===== config.mk =====
export PLATFORM = ihp-sg13g2
export DESIGN_NAME = warp_issue_scheduler_flat
export DESIGN_NICKNAME = d
export VERILOG_FILES = /design/src/rtl/warp_issue_scheduler_if.sv /design/src/rtl/warp_issue_scheduler.sv /design/src/flat_wrapper.sv
export SDC_FILE = /design/constraint.sdc
export NUM_CORES = 1
export LEC_CHECK = 0
export ABC_AREA = 1
export BUFFER_PORTS_ARGS = -buffer_cell sg13g2_buf_2
export CORE_ASPECT_RATIO = 0.75
export CORE_MARGIN = 22
export CORE_UTILIZATION = 45
export CTS_BUF_LIST = sg13g2_buf_8
export CTS_CLUSTER_SIZE = 6
export DETAILED_ROUTE_END_ITERATION = 10
export SYNTH_ARGS = -nofsm -noshare
export SYNTH_HDL_FRONTEND = slang
export SYNTH_SLANG_ARGS = --single-unit

===== constraint.sdc =====
create_clock -name clk -period 6.18 [get_ports clk]
set_input_delay 1.545 -clock clk [delete_from_list [all_inputs] [get_ports clk]]
set_output_delay 1.545 -clock clk [all_outputs]
set_load 0.005 [all_outputs]

===== src/rtl/warp_issue_scheduler_if.sv =====
// ----------------------------------------------------------------------------
// warp_issue_scheduler_if : config, completion and issue-slot signals
// Rev 1.0
// ----------------------------------------------------------------------------
`default_nettype none

interface warp_issue_scheduler_if #(
  parameter int NUM_WARPS = 8,
  parameter int WARP_SIZE = 32,
  parameter int WID_WIDTH = 3,
  parameter int CNT_WIDTH = 6
);
  logic                 cfg_we;
  logic [WID_WIDTH-1:0] cfg_wid;
  logic [WARP_SIZE-1:0] cfg_mask;
  logic [NUM_WARPS-1:0] warp_rdy;
  logic                 done_valid;
  logic [WID_WIDTH-1:0] done_wid;
  logic                 iss_valid;
  logic                 iss_ready;
  logic [WID_WIDTH-1:0] iss_wid;
  logic [WARP_SIZE-1:0] iss_mask;
  logic [CNT_WIDTH-1:0] iss_count;
  logic [NUM_WARPS-1:0] busy;

  // Scheduler side
  modport master (
    input  cfg_we, cfg_wid, cfg_mask, warp_rdy, done_valid, done_wid, iss_ready,
    output iss_valid, iss_wid, iss_mask, iss_count, busy
  );

  // Config / execute side
  modport slave (
    output cfg_we, cfg_wid, cfg_mask, warp_rdy, done_valid, done_wid, iss_ready,
    input  iss_valid, iss_wid, iss_mask, iss_count, busy
  );
endinterface

`default_nettype wire


===== src/rtl/warp_issue_scheduler.sv =====
// ----------------------------------------------------------------------------
// warp_issue_scheduler : round-robin warp picker with registered issue slot
// Rev 1.0
// ----------------------------------------------------------------------------
`default_nettype none

module warp_issue_scheduler #(
  parameter int NUM_WARPS = 8,
  parameter int WARP_SIZE = 32,
  parameter int WID_WIDTH = 3,
  parameter int CNT_WIDTH = 6
) (
  input  logic                    clk,
  input  logic                    rst_n,
  warp_issue_scheduler_if.master  bus
);

  typedef enum logic [0:0] {
    ST_EMPTY = 1'b0,
    ST_FULL  = 1'b1
  } state_t;

  state_t                               state_q, state_d;
  logic [NUM_WARPS-1:0][WARP_SIZE-1:0]  mask_q, mask_d;
  logic [NUM_WARPS-1:0]                 busy_q, busy_d;
  logic [WID_WIDTH-1:0]                 rr_ptr_q, rr_ptr_d;
  logic [WID_WIDTH-1:0]                 wid_q, wid_d;
  logic [WARP_SIZE-1:0]                 iss_mask_q, iss_mask_d;
  logic [CNT_WIDTH-1:0]                 cnt_q, cnt_d;

  logic [NUM_WARPS-1:0]                 eligible;
  logic [WID_WIDTH-1:0]                 sel_wid;
  logic                                 sel_found;
  logic [CNT_WIDTH-1:0]                 sel_cnt;
  logic                                 load;

  for (genvar w = 0; w < NUM_WARPS; w++) begin : g_elig
    assign eligible[w] = bus.warp_rdy[w] & (|mask_q[w]) & ~busy_q[w];
  end

  // Scan starts just past the last winner; index wraps naturally at WID_WIDTH.
  always_comb begin
    logic [WID_WIDTH-1:0] idx;
    sel_wid   = '0;
    sel_found = 1'b0;
    idx       = '0;
    for (int i = 1; i <= NUM_WARPS; i++) begin
      idx = rr_ptr_q + WID_WIDTH'(i);
      if (!sel_found && eligible[idx]) begin
        sel_wid   = idx;
        sel_found = 1'b1;
      end
    end
  end

  always_comb begin
    sel_cnt = '0;
    for (int b = 0; b < WARP_SIZE; b++) begin
      sel_cnt = sel_cnt + CNT_WIDTH'(mask_q[sel_wid][b]);
    end
  end

  assign load = sel_found & ((state_q == ST_EMPTY) | bus.iss_ready);

  always_comb begin
    state_d    = state_q;
    mask_d     = mask_q;
    busy_d     = busy_q;
    rr_ptr_d   = rr_ptr_q;
    wid_d      = wid_q;
    iss_mask_d = iss_mask_q;
    cnt_d      = cnt_q;

    if (bus.cfg_we) begin
      mask_d[bus.cfg_wid] = bus.cfg_mask;
    end

    if (bus.done_valid) begin
      busy_d[bus.done_wid] = 1'b0;
    end

    // A loaded warp was not busy, so it cannot collide with the done clear.
    if (load) begin
      busy_d[sel_wid] = 1'b1;
      rr_ptr_d        = sel_wid;
      wid_d           = sel_wid;
      iss_mask_d      = mask_q[sel_wid];
      cnt_d           = sel_cnt;
      state_d         = ST_FULL;
    end else if ((state_q == ST_FULL) && bus.iss_ready) begin
      state_d = ST_EMPTY;
    end
  end

  always_ff @(posedge clk) begin
    if (!rst_n) begin
      state_q    <= ST_EMPTY;
      mask_q     <= '0;
      busy_q     <= '0;
      rr_ptr_q   <= WID_WIDTH'(NUM_WARPS - 1);
      wid_q      <= '0;
      iss_mask_q <= '0;
      cnt_q      <= '0;
    end else begin
      state_q    <= state_d;
      mask_q     <= mask_d;
      busy_q     <= busy_d;
      rr_ptr_q   <= rr_ptr_d;
      wid_q      <= wid_d;
      iss_mask_q <= iss_mask_d;
      cnt_q      <= cnt_d;
    end
  end

  assign bus.iss_valid = (state_q == ST_FULL);
  assign bus.iss_wid   = wid_q;
  assign bus.iss_mask  = iss_mask_q;
  assign bus.iss_count = cnt_q;
  assign bus.busy      = busy_q;

endmodule

`default_nettype wire


===== src/flat_wrapper.sv =====
// flat-port wrapper written by rule: the top's interface ports become plain ports
module warp_issue_scheduler_flat 
#(
  parameter int NUM_WARPS = 8,
  parameter int WARP_SIZE = 32,
  parameter int WID_WIDTH = 3,
  parameter int CNT_WIDTH = 6
)
  (clk, rst_n, bus_cfg_we, bus_cfg_wid, bus_cfg_mask, bus_warp_rdy, bus_done_valid, bus_done_wid, bus_iss_ready, bus_iss_valid, bus_iss_wid, bus_iss_mask, bus_iss_count, bus_busy);
  warp_issue_scheduler_if #(.NUM_WARPS(NUM_WARPS), .WARP_SIZE(WARP_SIZE), .WID_WIDTH(WID_WIDTH), .CNT_WIDTH(CNT_WIDTH)) bus_i ();
  input  logic clk;
  input  logic rst_n;
  input wire logic [$bits(bus_i.cfg_we)-1:0] bus_cfg_we;
  input wire logic [$bits(bus_i.cfg_wid)-1:0] bus_cfg_wid;
  input wire logic [$bits(bus_i.cfg_mask)-1:0] bus_cfg_mask;
  input wire logic [$bits(bus_i.warp_rdy)-1:0] bus_warp_rdy;
  input wire logic [$bits(bus_i.done_valid)-1:0] bus_done_valid;
  input wire logic [$bits(bus_i.done_wid)-1:0] bus_done_wid;
  input wire logic [$bits(bus_i.iss_ready)-1:0] bus_iss_ready;
  output wire logic [$bits(bus_i.iss_valid)-1:0] bus_iss_valid;
  output wire logic [$bits(bus_i.iss_wid)-1:0] bus_iss_wid;
  output wire logic [$bits(bus_i.iss_mask)-1:0] bus_iss_mask;
  output wire logic [$bits(bus_i.iss_count)-1:0] bus_iss_count;
  output wire logic [$bits(bus_i.busy)-1:0] bus_busy;
  assign bus_i.cfg_we = bus_cfg_we;
  assign bus_i.cfg_wid = bus_cfg_wid;
  assign bus_i.cfg_mask = bus_cfg_mask;
  assign bus_i.warp_rdy = bus_warp_rdy;
  assign bus_i.done_valid = bus_done_valid;
  assign bus_i.done_wid = bus_done_wid;
  assign bus_i.iss_ready = bus_iss_ready;
  assign bus_iss_valid = bus_i.iss_valid;
  assign bus_iss_wid = bus_i.iss_wid;
  assign bus_iss_mask = bus_i.iss_mask;
  assign bus_iss_count = bus_i.iss_count;
  assign bus_busy = bus_i.busy;
  warp_issue_scheduler #(.NUM_WARPS(NUM_WARPS), .WARP_SIZE(WARP_SIZE), .WID_WIDTH(WID_WIDTH), .CNT_WIDTH(CNT_WIDTH)) u_core (.clk(clk), .rst_n(rst_n), .bus(bus_i));
endmodule

After elaboration in Yosys (flattened, before gate mapping). Index checks and enable logic that the tools add are counted.

Bits in registers: 309. Latch bits: 0. RAM bits: 0. Bits in read-only memories: 0. Output and inout port bits: 50. Word-level logic and storage cells: 168. Memories kept: 0.

Add/sub/neg operators: 38. $mul: 0. Divide/modulo/power cells: 0. $lt $le $gt $ge: 14. Eq/ne operators: 0. Shifts and indexed selects: 0. Mux-type cells: 45. Bitwise logic cells: 30. Reductions and logical operators: 27.

Operators with widths (count): 256-bit bitwise mux (1); 32-bit OR reduction (8); 6-bit by 1-bit adder with 6-bit output (30); 32-bit binary-select mux with 3-bit select (1); 32-bit demux with 3-bit select (1); 32-bit two-way mux (2); 3-bit by 4-bit < comparator with 1-bit output (second input constant) (11); 1-bit binary-select mux with 3-bit select (8); 3-bit two-way mux (8); 1-bit two-way mux (20); 1-bit bitwise AND (17); 8-bit two-way mux (2); 3-bit adder (second input constant) (4); 1-bit logical AND (11); 3-bit by 1-bit greater-or-equal comparator with 1-bit output (second input constant) (3); 1-bit NOT (9); 8-bit bitwise AND (1); 8-bit NOT (1); 8-bit OR (1); 1-bit zero test (7); 3-bit by 2-bit adder with 3-bit output (second input constant) (2); 1-bit demux with 3-bit select (2); 3-bit by 1-bit adder with 3-bit output (second input constant) (1); 1-bit by 1-bit adder with 2-bit output (1); other kinds (2) (2).

Longest topological paths before layout. Gate-level depths: netlist of the first run.

Depth in word-level cells: 60. Mapped depth: 61. Gate-level depth less buffers: 58.

Worst setup path before layout of the first run. OpenSTA, ideal clock, no wires.

Kind: input to register. Start: input bus_warp_rdy[7]. End: register u_core.cnt_q[4], in the netlist u_core.bus.iss_count[4]. Library setup time: 0.125 ns. Arrival: 5.027 ns. Path slack: 1.029 ns. Stages on the path: 47. Buffers on the path: 6. Cells stage by stage: nor2b_1 nor2b_2 nand2_1 nand3_1 nand3_1 nand2_2 nor2_2 nand3_1 nor3_2 nand3_1 nand2_1 nand2_2 buf_8 nand3_1 buf_8 buf_16 inv_8 buf_16 [11 not listed] xnor2_1 nand2_2 nand2_1 nand2_1 nand2_2 inv_2 nand2_2 nand2_2 nand2_1 nand2_1 xnor2_1 o21ai_1 nand2_2 nand2_2 nand2_1 nand2_2 nand2_2 a21oi_2.

Longest elaborated chain between the ends: 59. Elaborated cells between the ends (all ways): 82.

RTL lines: from (decl) (line flat_wrapper.sv:16) `input wire logic [$bits(bus_i.warp_rdy)-1:0] bus_warp_rdy;`; 1-bit bitwise AND (*) (2 in a row) (line warp_issue_scheduler.sv:38) `assign eligible[w] = bus.warp_rdy[w] & (|mask_q[w]) & ~busy_q[w];`; 1-bit binary-select mux with 3-bit select (line warp_issue_scheduler.sv:49) `if (!sel_found && eligible[idx]) begin`; 1-bit two-way mux (not written as such) (line warp_issue_scheduler.sv:49); 1-bit two-way mux (line warp_issue_scheduler.sv:49); 1-bit zero test (line warp_issue_scheduler.sv:49); 1-bit logical AND (line warp_issue_scheduler.sv:49); 1-bit two-way mux (line warp_issue_scheduler.sv:49); 1-bit zero test (line warp_issue_scheduler.sv:49); [13 not listed]; 1-bit two-way mux (line warp_issue_scheduler.sv:49); 1-bit zero test (line warp_issue_scheduler.sv:49); 1-bit logical AND (line warp_issue_scheduler.sv:49); 3-bit two-way mux (line warp_issue_scheduler.sv:49); 32-bit binary-select mux with 3-bit select (line warp_issue_scheduler.sv:59) `sel_cnt = sel_cnt + CNT_WIDTH'(mask_q[sel_wid][b]);`; 32-bit two-way mux (not written as such) (line warp_issue_scheduler.sv:59); 1-bit by 1-bit adder with 2-bit output (line warp_issue_scheduler.sv:59); 6-bit by 1-bit adder with 6-bit output (30 in a row) (line warp_issue_scheduler.sv:59); to (signal assigned) (line warp_issue_scheduler.sv:111) `cnt_q <= cnt_d;`; to (decl) (line warp_issue_scheduler.sv:29) `logic [CNT_WIDTH-1:0] cnt_q, cnt_d;`.

Every way passes the cells marked *; elsewhere a longest branch is shown, timed or not. The select of a mux whose other input is x is not followed. A chain may end at the register's enable or synchronous reset.

Worst setup path after layout of the first run. Ends and elaborated chain as after synthesis.

==> metrics.cfg, run 1 <==
[drt]
ant_nets = 0
wirelength_mm = 76.6
drc = 0
vias = 16300
firstDrtPassIters = 4
drt_iter0_markers = 715
drt-vias-per-instance = 5.80
wl_per_cell_um = 27.3

[floorplan]
coreArea_sq_mm = 0.0712
rows = 61
initial_core_util_pct = 45.3
die_area_sq_mm = 0.0973
boundaryPins = 101
die_y_um = 276
die_w_um = 353
tap_cells = 0

[sta]
setup_viol = 0
min_period_over_period_pct = 93.8
drv_fanout = 0
drv_slew = 0
min_period_ns = 5.80
tns_ns = 0
fin_skew_ns = 0.00972
rsz0062_at_grt = no
finalHoldViolations = 0
max_freq_mhz = 173
worst_pin_slew_ns = 0.740
slew_headroom_pct = 70.5

[job]
drv_cap = 0

[clock_tree]
cts.sinks = 309
cts_max_level = 3
clk_latency_ns = 0.32
tritoncts.num_buffers = 61
cts.clk_slew.worst_paths_ns = 0.03
cts_hold_buf = 0
cts_tree = built
cts_max_path_buffers = 3
root_buffer = buf_8

[layout]
final_util_pct = 51.8
final_cell_mix = a21oi_1 (357), o21ai_1 (330), inv_1 (309), dfrbpq_1 (309), tiehi (309)
drive_above_1_share_pct = 12.8
area_delta_synth_final_pct = 14.4
fill_cells = 4201
finalNetCount = 2852
final_cells = 2804
final_common_cell = a21oi_1
n_antenna_cell = 0

[global_routing]
grt_overflow_total = 0
grt_pass1_vias = 16300
grtUsagemetal2_pct = 21.0
grt_usage_pct = 10.0
antenna_found_initial = 0
grt_busiest_layer = Metal2
grt_pass1_wl_mm = 114
grt_use_metal3_pct = 18.9
grt_max_degree = 9
metal4_usage_pct = 0.231

[critical_path]
arrival_ns = 5.99
critPathKind = in2reg
startpoint_type = input port
cp_data_required_time_ns = 6.37
worst_path_max_delay_cell = buf_1
critPathMaxStageDelay_ns = 0.20
endpoint_kind = register
critPathMostFrequentCell = nand2_2
regToRegSetupSlack_ns = 0.88
cp_max_fo = 8

[place]
place_inst = 2735
dp_hpwl_mm = 61.5
gp_congestion = 0.516
portBuffers = 100

[synth]
ys_warn_count = 1
synth_seq_area_share_pct = 47.0
syn_area_sq_mm = 0.0322
ys_ff_latch = 309
yosys.area_share.simple_pct = 17.1
synth_mux_area_share_pct = 0
synth_comb_area_leader = compound AO/OA/AOI/OAI gates
synth_cells = 2288
synth_ff_type = dfrbpq_1
synth-compound-area-share_pct = 23.0
synth_xor_xnor_area_share_pct = 1.62
synth.avg_cell_area_sq_um = 14.1
synth.distinct_cells = 34

[min_path]
hp-class = reg2reg

[run_status]
status = complete, no violations

[cells by family (layout without fill, tap and decap cells)]
| kind of cell | after synthesis | in the layout |
|---|---|---|
| compound gates | 782 | 782 |
| xor+xnor | 36 | 36 |
| buf+inv | 509 | 717 |
| flops | 309 | 309 |
| other cells | 1 | 309 |
| simple gates | 651 | 651 |
[critical path, delay by kind of cell]
kind,cells,cell delay (ns)
compound gates,5,0.53
simple gates,34,2.96
buf+inv,6,0.58
xor+xnor,2,0.35
[per-layer routing]
layer	wire length, um	vias to the layer above
Metal2	34700	7372
Metal1	-	8464
Metal3	39300	421
Metal5	208	-
Metal4	2430	6
[registers in the layout, summed over array words and instances, names as in the netlist]
register / flops
u_core.bus.iss_wid: 3
u_core.rr_ptr_q: 3
u_core.bus.busy: 8
u_core.bus.iss_count: 6
u_core.bus.iss_mask: 32
u_core.bus.iss_valid: 1
u_core.mask_q: 256
[cells in the mapped netlist (13+ instances only)]
| library cell | count | area share [%] |
|---|---|---|
| a21oi_1 | 357 | 10 |
| o21ai_1 | 330 | 9.3 |
| dfrbpq_1 | 309 | 47 |
| inv_1 | 309 | 5.2 |
| nand2_1 | 196 | 4.4 |
| nor2_1 | 177 | 4.0 |
| buf_1 | 142 | 3.2 |
| nand3_1 | 93 | 2.6 |
| nor2_2 | 67 | 2.3 |
| nand2_2 | 57 | 1.9 |
| a22oi_1 | 52 | 1.8 |
| a221oi_1 | 31 | 1.4 |
| xnor2_1 | 25 | 1.1 |
| nand2b_1 | 16 | 0.45 |
| inv_2 | 15 | 0.34 |
| buf_8 | 13 | 0.95 |
[path summary, 6_finish.rpt]
path,startpoint,endpoint,cells past startpoint
max,bus_warp_rdy[7],u_core.bus.iss_count[4]$_SDFFE_PN0P_,47
min,u_core.mask_q[22]$_SDFFE_PN0P_,u_core.mask_q[22]$_SDFFE_PN0P_,2
max reg2reg,u_core.mask_q[93]$_SDFFE_PN0P_,u_core.bus.iss_count[4]$_SDFFE_PN0P_,50
min reg2reg,u_core.mask_q[22]$_SDFFE_PN0P_,u_core.mask_q[22]$_SDFFE_PN0P_,2
[layout make-up]
| cell class | instances | area [sq um] | share of cell area, % |
|---|---|---|---|
| Clock buffer | 66 | 1560 | 4.22 |
| Inverter | 332 | 1900 | 5.15 |
| Multi-Input combinational cell | 1469 | 13500 | 36.5 |
| Sequential cell | 309 | 15100 | 41.0 |
| Tie cell | 309 | 2240 | 6.08 |
| Timing Repair Buffer | 319 | 2590 | 7.02 |
[metrics by stage]
step / setup WS (ns) / instance area (sq um) / hold WS, ns
finish: 0.383 / 36900 / 0.293
global placement: 0.240 / 35300 / 0.284
detailed placement: 0.0739 / 35300 / 0.286
global route: 0.0128 / 36900 / 0.311
CTS: 0.418 / 36800 / 0.294
floorplan: 1.03 / 34500 / 0.271
[what timing repair did]
action	4_1_cts	5_1_grt
gates resized for setup	0	3
setup buffers	0	3
setup endpoints to repair	0	3
Power of run 1 is left out: the tool's default activity adds up to more than one toggle a clock period on the data nets, which glitch-free logic cannot reach.
==> run 2: changes to the inputs <==
--- a/config.mk
+++ b/config.mk
@@ -13,6 +13,7 @@
 export CTS_BUF_LIST = sg13g2_buf_8
 export CTS_CLUSTER_SIZE = 6
 export DETAILED_ROUTE_END_ITERATION = 10
+export RECOVER_POWER = 25
 export SYNTH_ARGS = -nofsm -noshare
 export SYNTH_HDL_FRONTEND = slang
 export SYNTH_SLANG_ARGS = --single-unit
==> run 2 against run 1 <==
- cell count did not move
- sequential share of layout area rose by 0.11 points
- utilization fell by 0.14 points
- critical path depth did not move
- fmax barely moved
- setup slack got worse by 0.00060 ns
- first-iteration DRC count rose by 3.9%
- final area fell by 0.26%
- wire length fell by 0.19%
- non-clock buffer count did not move
- hold slack improved by 0.0013 ns
- via count barely moved
==> metrics.cfg, run 2 (synthesis gave the netlist of run 1 again) <==
[run_status]
status = complete, no violations  ; unchanged

[drt]
drt_iter0_markers = 743  ; was 715
ant_nets = 0  ; unchanged
firstDrtPassIters = 5  ; was 4
vias = 16300  ; about the same
drc = 0  ; unchanged
wl_per_cell_um = 27.3  ; about the same
drt-vias-per-instance = 5.80  ; about the same
wirelength_mm = 76.5  ; was 76.6 mm

[sta]
rsz0062_at_grt = no  ; unchanged
worst_pin_slew_ns = 0.739  ; was 0.740 ns
finalHoldViolations = 0  ; unchanged
min_period_ns = 5.80  ; about the same
tns_ns = 0  ; unchanged
whs_ns = 0.294  ; was 0.293 ns
setup_viol = 0  ; unchanged
min_period_over_period_pct = 93.8  ; about the same
slew_headroom_pct = 70.5  ; about the same
fin_skew_ns = 0.0112  ; was 0.00972 ns
max_freq_mhz = 172  ; was 173 MHz
drv_slew = 0  ; unchanged
drv_fanout = 0  ; unchanged

[floorplan]
rows = 61  ; unchanged
die_w_um = 353  ; unchanged
coreArea_sq_mm = 0.0712  ; unchanged
die_y_um = 276  ; unchanged
tap_cells = 0  ; unchanged
initial_core_util_pct = 45.3  ; unchanged
boundaryPins = 101  ; unchanged
die_area_sq_mm = 0.0973  ; unchanged

[critical_path]
rr_worst_depth = 50  ; unchanged
cp_max_fo = 8  ; unchanged
startpoint_type = input port  ; unchanged
worst_path_max_delay_cell = buf_1  ; unchanged
reg2reg_from = u_core.mask_q[91]$_SDFFE_PN0P_  ; was u_core.mask_q[93]$_SDFFE_PN0P_
critPathKind = in2reg  ; unchanged
arrival_ns = 5.99  ; about the same
critPathMostFrequentCell = nand2_2  ; unchanged
regToRegSetupSlack_ns = 0.89  ; was 0.88 ns
crit_end = u_core.bus.iss_count[4]$_SDFFE_PN0P_  ; unchanged
cp_data_required_time_ns = 6.37  ; about the same
critPathMaxStageDelay_ns = 0.20  ; about the same
crit_start = bus_warp_rdy[7]  ; unchanged
reg2reg_to = u_core.bus.iss_count[4]$_SDFFE_PN0P_  ; unchanged
endpoint_kind = register  ; unchanged

[layout]
fill_cells = 4223  ; was 4201
finalNetCount = 2852  ; unchanged
final_common_cell = a21oi_1  ; unchanged
drive_above_1_share_pct = 10.9  ; was 12.8%
area_delta_synth_final_pct = 14.1  ; was 14.4%
multi_input_area_sq_mm = 0.0135  ; unchanged
stdcell_area_sq_mm = 0.0368  ; was 0.0369 sq mm
final_cell_mix = a21oi_1 (357), o21ai_1 (330), inv_1 (309), dfrbpq_1 (309), tiehi (309)  ; unchanged
layout.area.seq_sq_mm = 0.0151  ; unchanged
regMostFlops = u_core.mask_q  ; unchanged
largest_reg_flops = 256  ; unchanged
n_antenna_cell = 0  ; unchanged

[clock_tree]
cts_max_level = 3  ; unchanged
cts.clk_slew.worst_paths_ns = 0.03  ; about the same
cts_tree = built  ; unchanged
cts.sinks = 309  ; unchanged
cts_hold_buf = 0  ; unchanged
clk_latency_ns = 0.33  ; was 0.32 ns
tritoncts.num_buffers = 61  ; unchanged
root_buffer = buf_8  ; unchanged
cts_max_path_buffers = 3  ; unchanged

[job]
drv_cap = 0  ; unchanged

[global_routing]
grt_pass1_vias = 16300  ; unchanged
antenna_found_initial = 0  ; unchanged
grt_overflow_total = 0  ; unchanged
grt_max_degree = 9  ; unchanged
grt_usage_pct = 10.0  ; unchanged
grt_pass1_wl_mm = 114  ; unchanged

[place]
gp_congestion = 0.516  ; unchanged
portBuffers = 100  ; unchanged
dpl_cell_area_sq_mm = 0.0353  ; unchanged
dp_hpwl_mm = 61.5  ; unchanged

[min_path]
hp-class = reg2reg  ; unchanged

run 2: cell types whose count changed in the layout (fill, tap and decap cells not counted):
cell	change
buf_1	+53
buf_2	-53
run 2: layout make-up:
type | count | share of cell area, %
tie cells | 309 | 6.10
multi-input cells | 1469 | 36.6
clock buffers | 66 | 4.23
flip-flops and latches | 309 | 41.2
repair buffers | 319 | 6.78
inverters | 332 | 5.16
run 2: stage by stage:
stage / setup slack [ns] / instances / utilization (%)
2_1_floorplan: 1.03 / 2596 / -
3_3_place_gp: 0.240 / 2735 / 49.6
3_5_place_dp: 0.0739 / 2735 / 49.6
4_1_cts: 0.418 / 2801 / 51.8
5_1_grt: 0.0134 / 2804 / 51.7
6_report: 0.383 / 2804 / 51.7
run 2: worst min path at each step:
| stage | start | endpoint | slack [ns] | cells after the start |
|---|---|---|---|---|
| 6_report | u_core.mask_q[22]$_SDFFE_PN0P_ | u_core.mask_q[22]$_SDFFE_PN0P_ | 0.29 | 2 |
| 5_1_grt | u_core.mask_q[12]$_SDFFE_PN0P_ | u_core.mask_q[12]$_SDFFE_PN0P_ | 0.31 | 2 |
| 4_1_cts | u_core.mask_q[12]$_SDFFE_PN0P_ | u_core.mask_q[12]$_SDFFE_PN0P_ | 0.29 | 2 |
| 3_5_place_dp | u_core.mask_q[12]$_SDFFE_PN0P_ | u_core.mask_q[12]$_SDFFE_PN0P_ | 0.29 | 2 |
| 3_3_place_gp | u_core.mask_q[12]$_SDFFE_PN0P_ | u_core.mask_q[12]$_SDFFE_PN0P_ | 0.28 | 2 |
| 2_1_floorplan | u_core.mask_q[12]$_SDFFE_PN0P_ | u_core.mask_q[12]$_SDFFE_PN0P_ | 0.27 | 2 |
run 2: worst max-delay path: cells and delay by family:
kind / cells / cell delay [ns]
AND/OR/NAND/NOR: 34 / 2.94
XOR/XNOR: 2 / 0.36
buffers and inverters: 6 / 0.58
AO/OA/AOI/OAI: 5 / 0.54
run 2: per-layer routing:
layer	global-route usage (%)	wire (um)	vias up	part of all wire, %
Metal4	0.231	2840	8	3.7
Metal3	18.9	39100	465	51
Metal1	-	-	8470	-
Metal2	21.0	34300	7319	45
Metal5	0.111	226	-	0.30
run 2: what timing repair did:
| item | 4_1_cts | 5_1_grt |
|---|---|---|
| gates resized for setup | 0 | 3 |
| endpoints found under the setup margin | 0 | 3 |
| setup buffers | 0 | 3 |
Power of run 2 is left out for the same reason.
==> run 3: changes to the inputs <==
--- a/config.mk
+++ b/config.mk
@@ -10,7 +10,7 @@
 export CORE_ASPECT_RATIO = 0.75
 export CORE_MARGIN = 22
 export CORE_UTILIZATION = 45
-export CTS_BUF_LIST = sg13g2_buf_8
+export CTS_BUF_LIST = sg13g2_buf_16
 export CTS_CLUSTER_SIZE = 6
 export DETAILED_ROUTE_END_ITERATION = 10
 export RECOVER_POWER = 25
==> run 3 against run 2 <==
- register-to-register slack got worse by 0.05 ns
- non-clock buffer count rose by 2
- via count rose by 0.97%
- die area did not move
- clock-buffer cell count fell by 1
- critical path depth fell by 7
- critical path type unchanged
- cell count barely moved
- global-route usage rose by 0.075 points
- clock skew fell by 0.0033 ns
- sequential share of layout area fell by 1.5 points
==> metrics.cfg, run 3 (synthesis gave the netlist of run 1 again) <==
[sta]
fin_skew_ns = 0.00793  ; was 0.0112 ns
setup_viol = 0  ; unchanged
min_period_over_period_pct = 95.7  ; was 93.8%
min_period_ns = 5.92  ; was 5.80 ns
drv_slew = 0  ; unchanged
worst_pin_slew_ns = 0.752  ; was 0.739 ns
max_freq_mhz = 169  ; was 172 MHz
finalHoldViolations = 0  ; unchanged
slew_headroom_pct = 70.0  ; was 70.5%
drv_fanout = 0  ; unchanged
tns_ns = 0  ; unchanged

[layout]
finalNetCount = 2854  ; was 2852
drive_above_1_share_pct = 10.9  ; about the same
regMostFlops = u_core.mask_q  ; unchanged
area_delta_synth_final_pct = 18.6  ; was 14.1%
final_cell_mix = a21oi_1 (357), o21ai_1 (330), inv_1 (309), dfrbpq_1 (309), tiehi (309)  ; unchanged
final_common_cell = a21oi_1  ; unchanged
largest_reg_flops = 256  ; unchanged
stdcell_area_sq_mm = 0.0382  ; was 0.0368 sq mm
n_antenna_cell = 0  ; unchanged
fill_cells = 4096  ; was 4223

[drt]
routed.top_layer = Metal5  ; unchanged
wl_metal2_mm = 35.0  ; was 34.3 mm
drc = 0  ; unchanged
vias = 16400  ; was 16300
wirelength_mm = 77.2  ; was 76.5 mm
wl_per_cell_um = 27.5  ; was 27.3 um
ant_nets = 0  ; unchanged
wl_metal4_mm = 2.76  ; was 2.84 mm
drt-vias-per-instance = 5.85  ; was 5.80
wl_metal3_mm = 39.3  ; was 39.1 mm
firstDrtPassIters = 5  ; unchanged
drt_iter0_markers = 801  ; was 743

[critical_path]
critPathMostFrequentCell = nand2_2  ; unchanged
cp_max_fo = 8  ; unchanged
worst_path_max_delay_cell = buf_1  ; unchanged
critPathMaxStageDelay_ns = 0.21  ; was 0.20 ns
endpoint_kind = register  ; unchanged
critPathKind = in2reg  ; unchanged
startpoint_type = input port  ; unchanged
cp_data_required_time_ns = 6.34  ; was 6.37 ns
arrival_ns = 6.07  ; was 5.99 ns

[floorplan]
die_y_um = 276  ; unchanged
boundaryPins = 101  ; unchanged
die_w_um = 353  ; unchanged
rows = 61  ; unchanged
die_area_sq_mm = 0.0973  ; unchanged
coreArea_sq_mm = 0.0712  ; unchanged
initial_core_util_pct = 45.3  ; unchanged
tap_cells = 0  ; unchanged

[global_routing]
grt_pass1_vias = 16300  ; about the same
antenna_found_initial = 0  ; unchanged
grt_overflow_total = 0  ; unchanged
grt_max_degree = 9  ; unchanged
grt_pass1_wl_mm = 116  ; was 114 mm
grt_usage_pct = 10.1  ; was 10.0%

[run_status]
status = complete, no violations  ; unchanged

[place]
dpl_cell_area_sq_mm = 0.0353  ; unchanged
gp_congestion = 0.516  ; unchanged
portBuffers = 100  ; unchanged
dp_hpwl_mm = 61.5  ; unchanged

[job]
drv_cap = 0  ; unchanged

[clock_tree]
tritoncts.num_buffers = 61  ; unchanged
cts_max_path_buffers = 3  ; unchanged
root_buffer = buf_16  ; was buf_8
cts_max_level = 3  ; unchanged
cts.clk_slew.worst_paths_ns = 0.02  ; was 0.03 ns
clk_latency_ns = 0.28  ; was 0.33 ns
cts_hold_buf = 0  ; unchanged
cts.sinks = 309  ; unchanged
cts_tree = built  ; unchanged

[min_path]
hp-class = reg2reg  ; unchanged

-- run 3: what timing repair did --
action | in CTS | in global routing
endpoints found under the setup margin | 0 | 4
gates resized for setup | 0 | 4
setup buffers | 0 | 5
-- run 3: worst paths after layout --
| path | depth (start not counted) | slack (ns) | end | from |
|---|---|---|---|---|
| min reg2reg | 2 | 0.29 | u_core.mask_q[22]$_SDFFE_PN0P_ | u_core.mask_q[22]$_SDFFE_PN0P_ |
| max reg2reg | 43 | 0.84 | u_core.bus.iss_count[4]$_SDFFE_PN0P_ | u_core.mask_q[91]$_SDFFE_PN0P_ |
| max | 40 | 0.26 | u_core.bus.iss_count[4]$_SDFFE_PN0P_ | bus_warp_rdy[7] |
| min | 2 | 0.29 | u_core.mask_q[22]$_SDFFE_PN0P_ | u_core.mask_q[22]$_SDFFE_PN0P_ |
-- run 3: layout make-up --
class                   instances  area, sq um  share of cell area, %
clock buffers                  65         2950                   7.71
flip-flops and latches        309        15100                   39.6
inverters                     332         1900                   4.97
multi-input cells            1469        13500                   35.2
clock inverters                 1         10.9                 0.0285
repair buffers                321         2520                   6.60
tie cells                     309         2240                   5.87
-- run 3: routing by layer --
metal | up-vias | GRT usage, %
Metal5 | - | 0
Metal4 | 12 | 0.213
Metal3 | 466 | 19.0
Metal2 | 7475 | 21.4
Metal1 | 8466 | -
-- run 3: through the flow --
stage                     setup slack (ns)  std cells  hold WS, ns  utilization (%)
final                                0.263       2806        0.294             53.7
after global routing               -0.0303       2806        0.309             53.7
after CTS                            0.355       2801        0.293             53.7
after detailed placement            0.0739       2735        0.286             49.6
after global placement               0.240       2735        0.284             49.6
after floorplan                       1.03       2596        0.271                -
-- run 3: worst max-delay path, delay by kind of cell --
| kind | cells | cell delay (ns) |
|---|---|---|
| AND/OR/NAND/NOR | 21 | 2.07 |
| AO/OA/AOI/OAI | 5 | 0.53 |
| XOR/XNOR | 8 | 1.36 |
| buffers and inverters | 6 | 0.62 |
Power of run 3 is left out for the same reason.
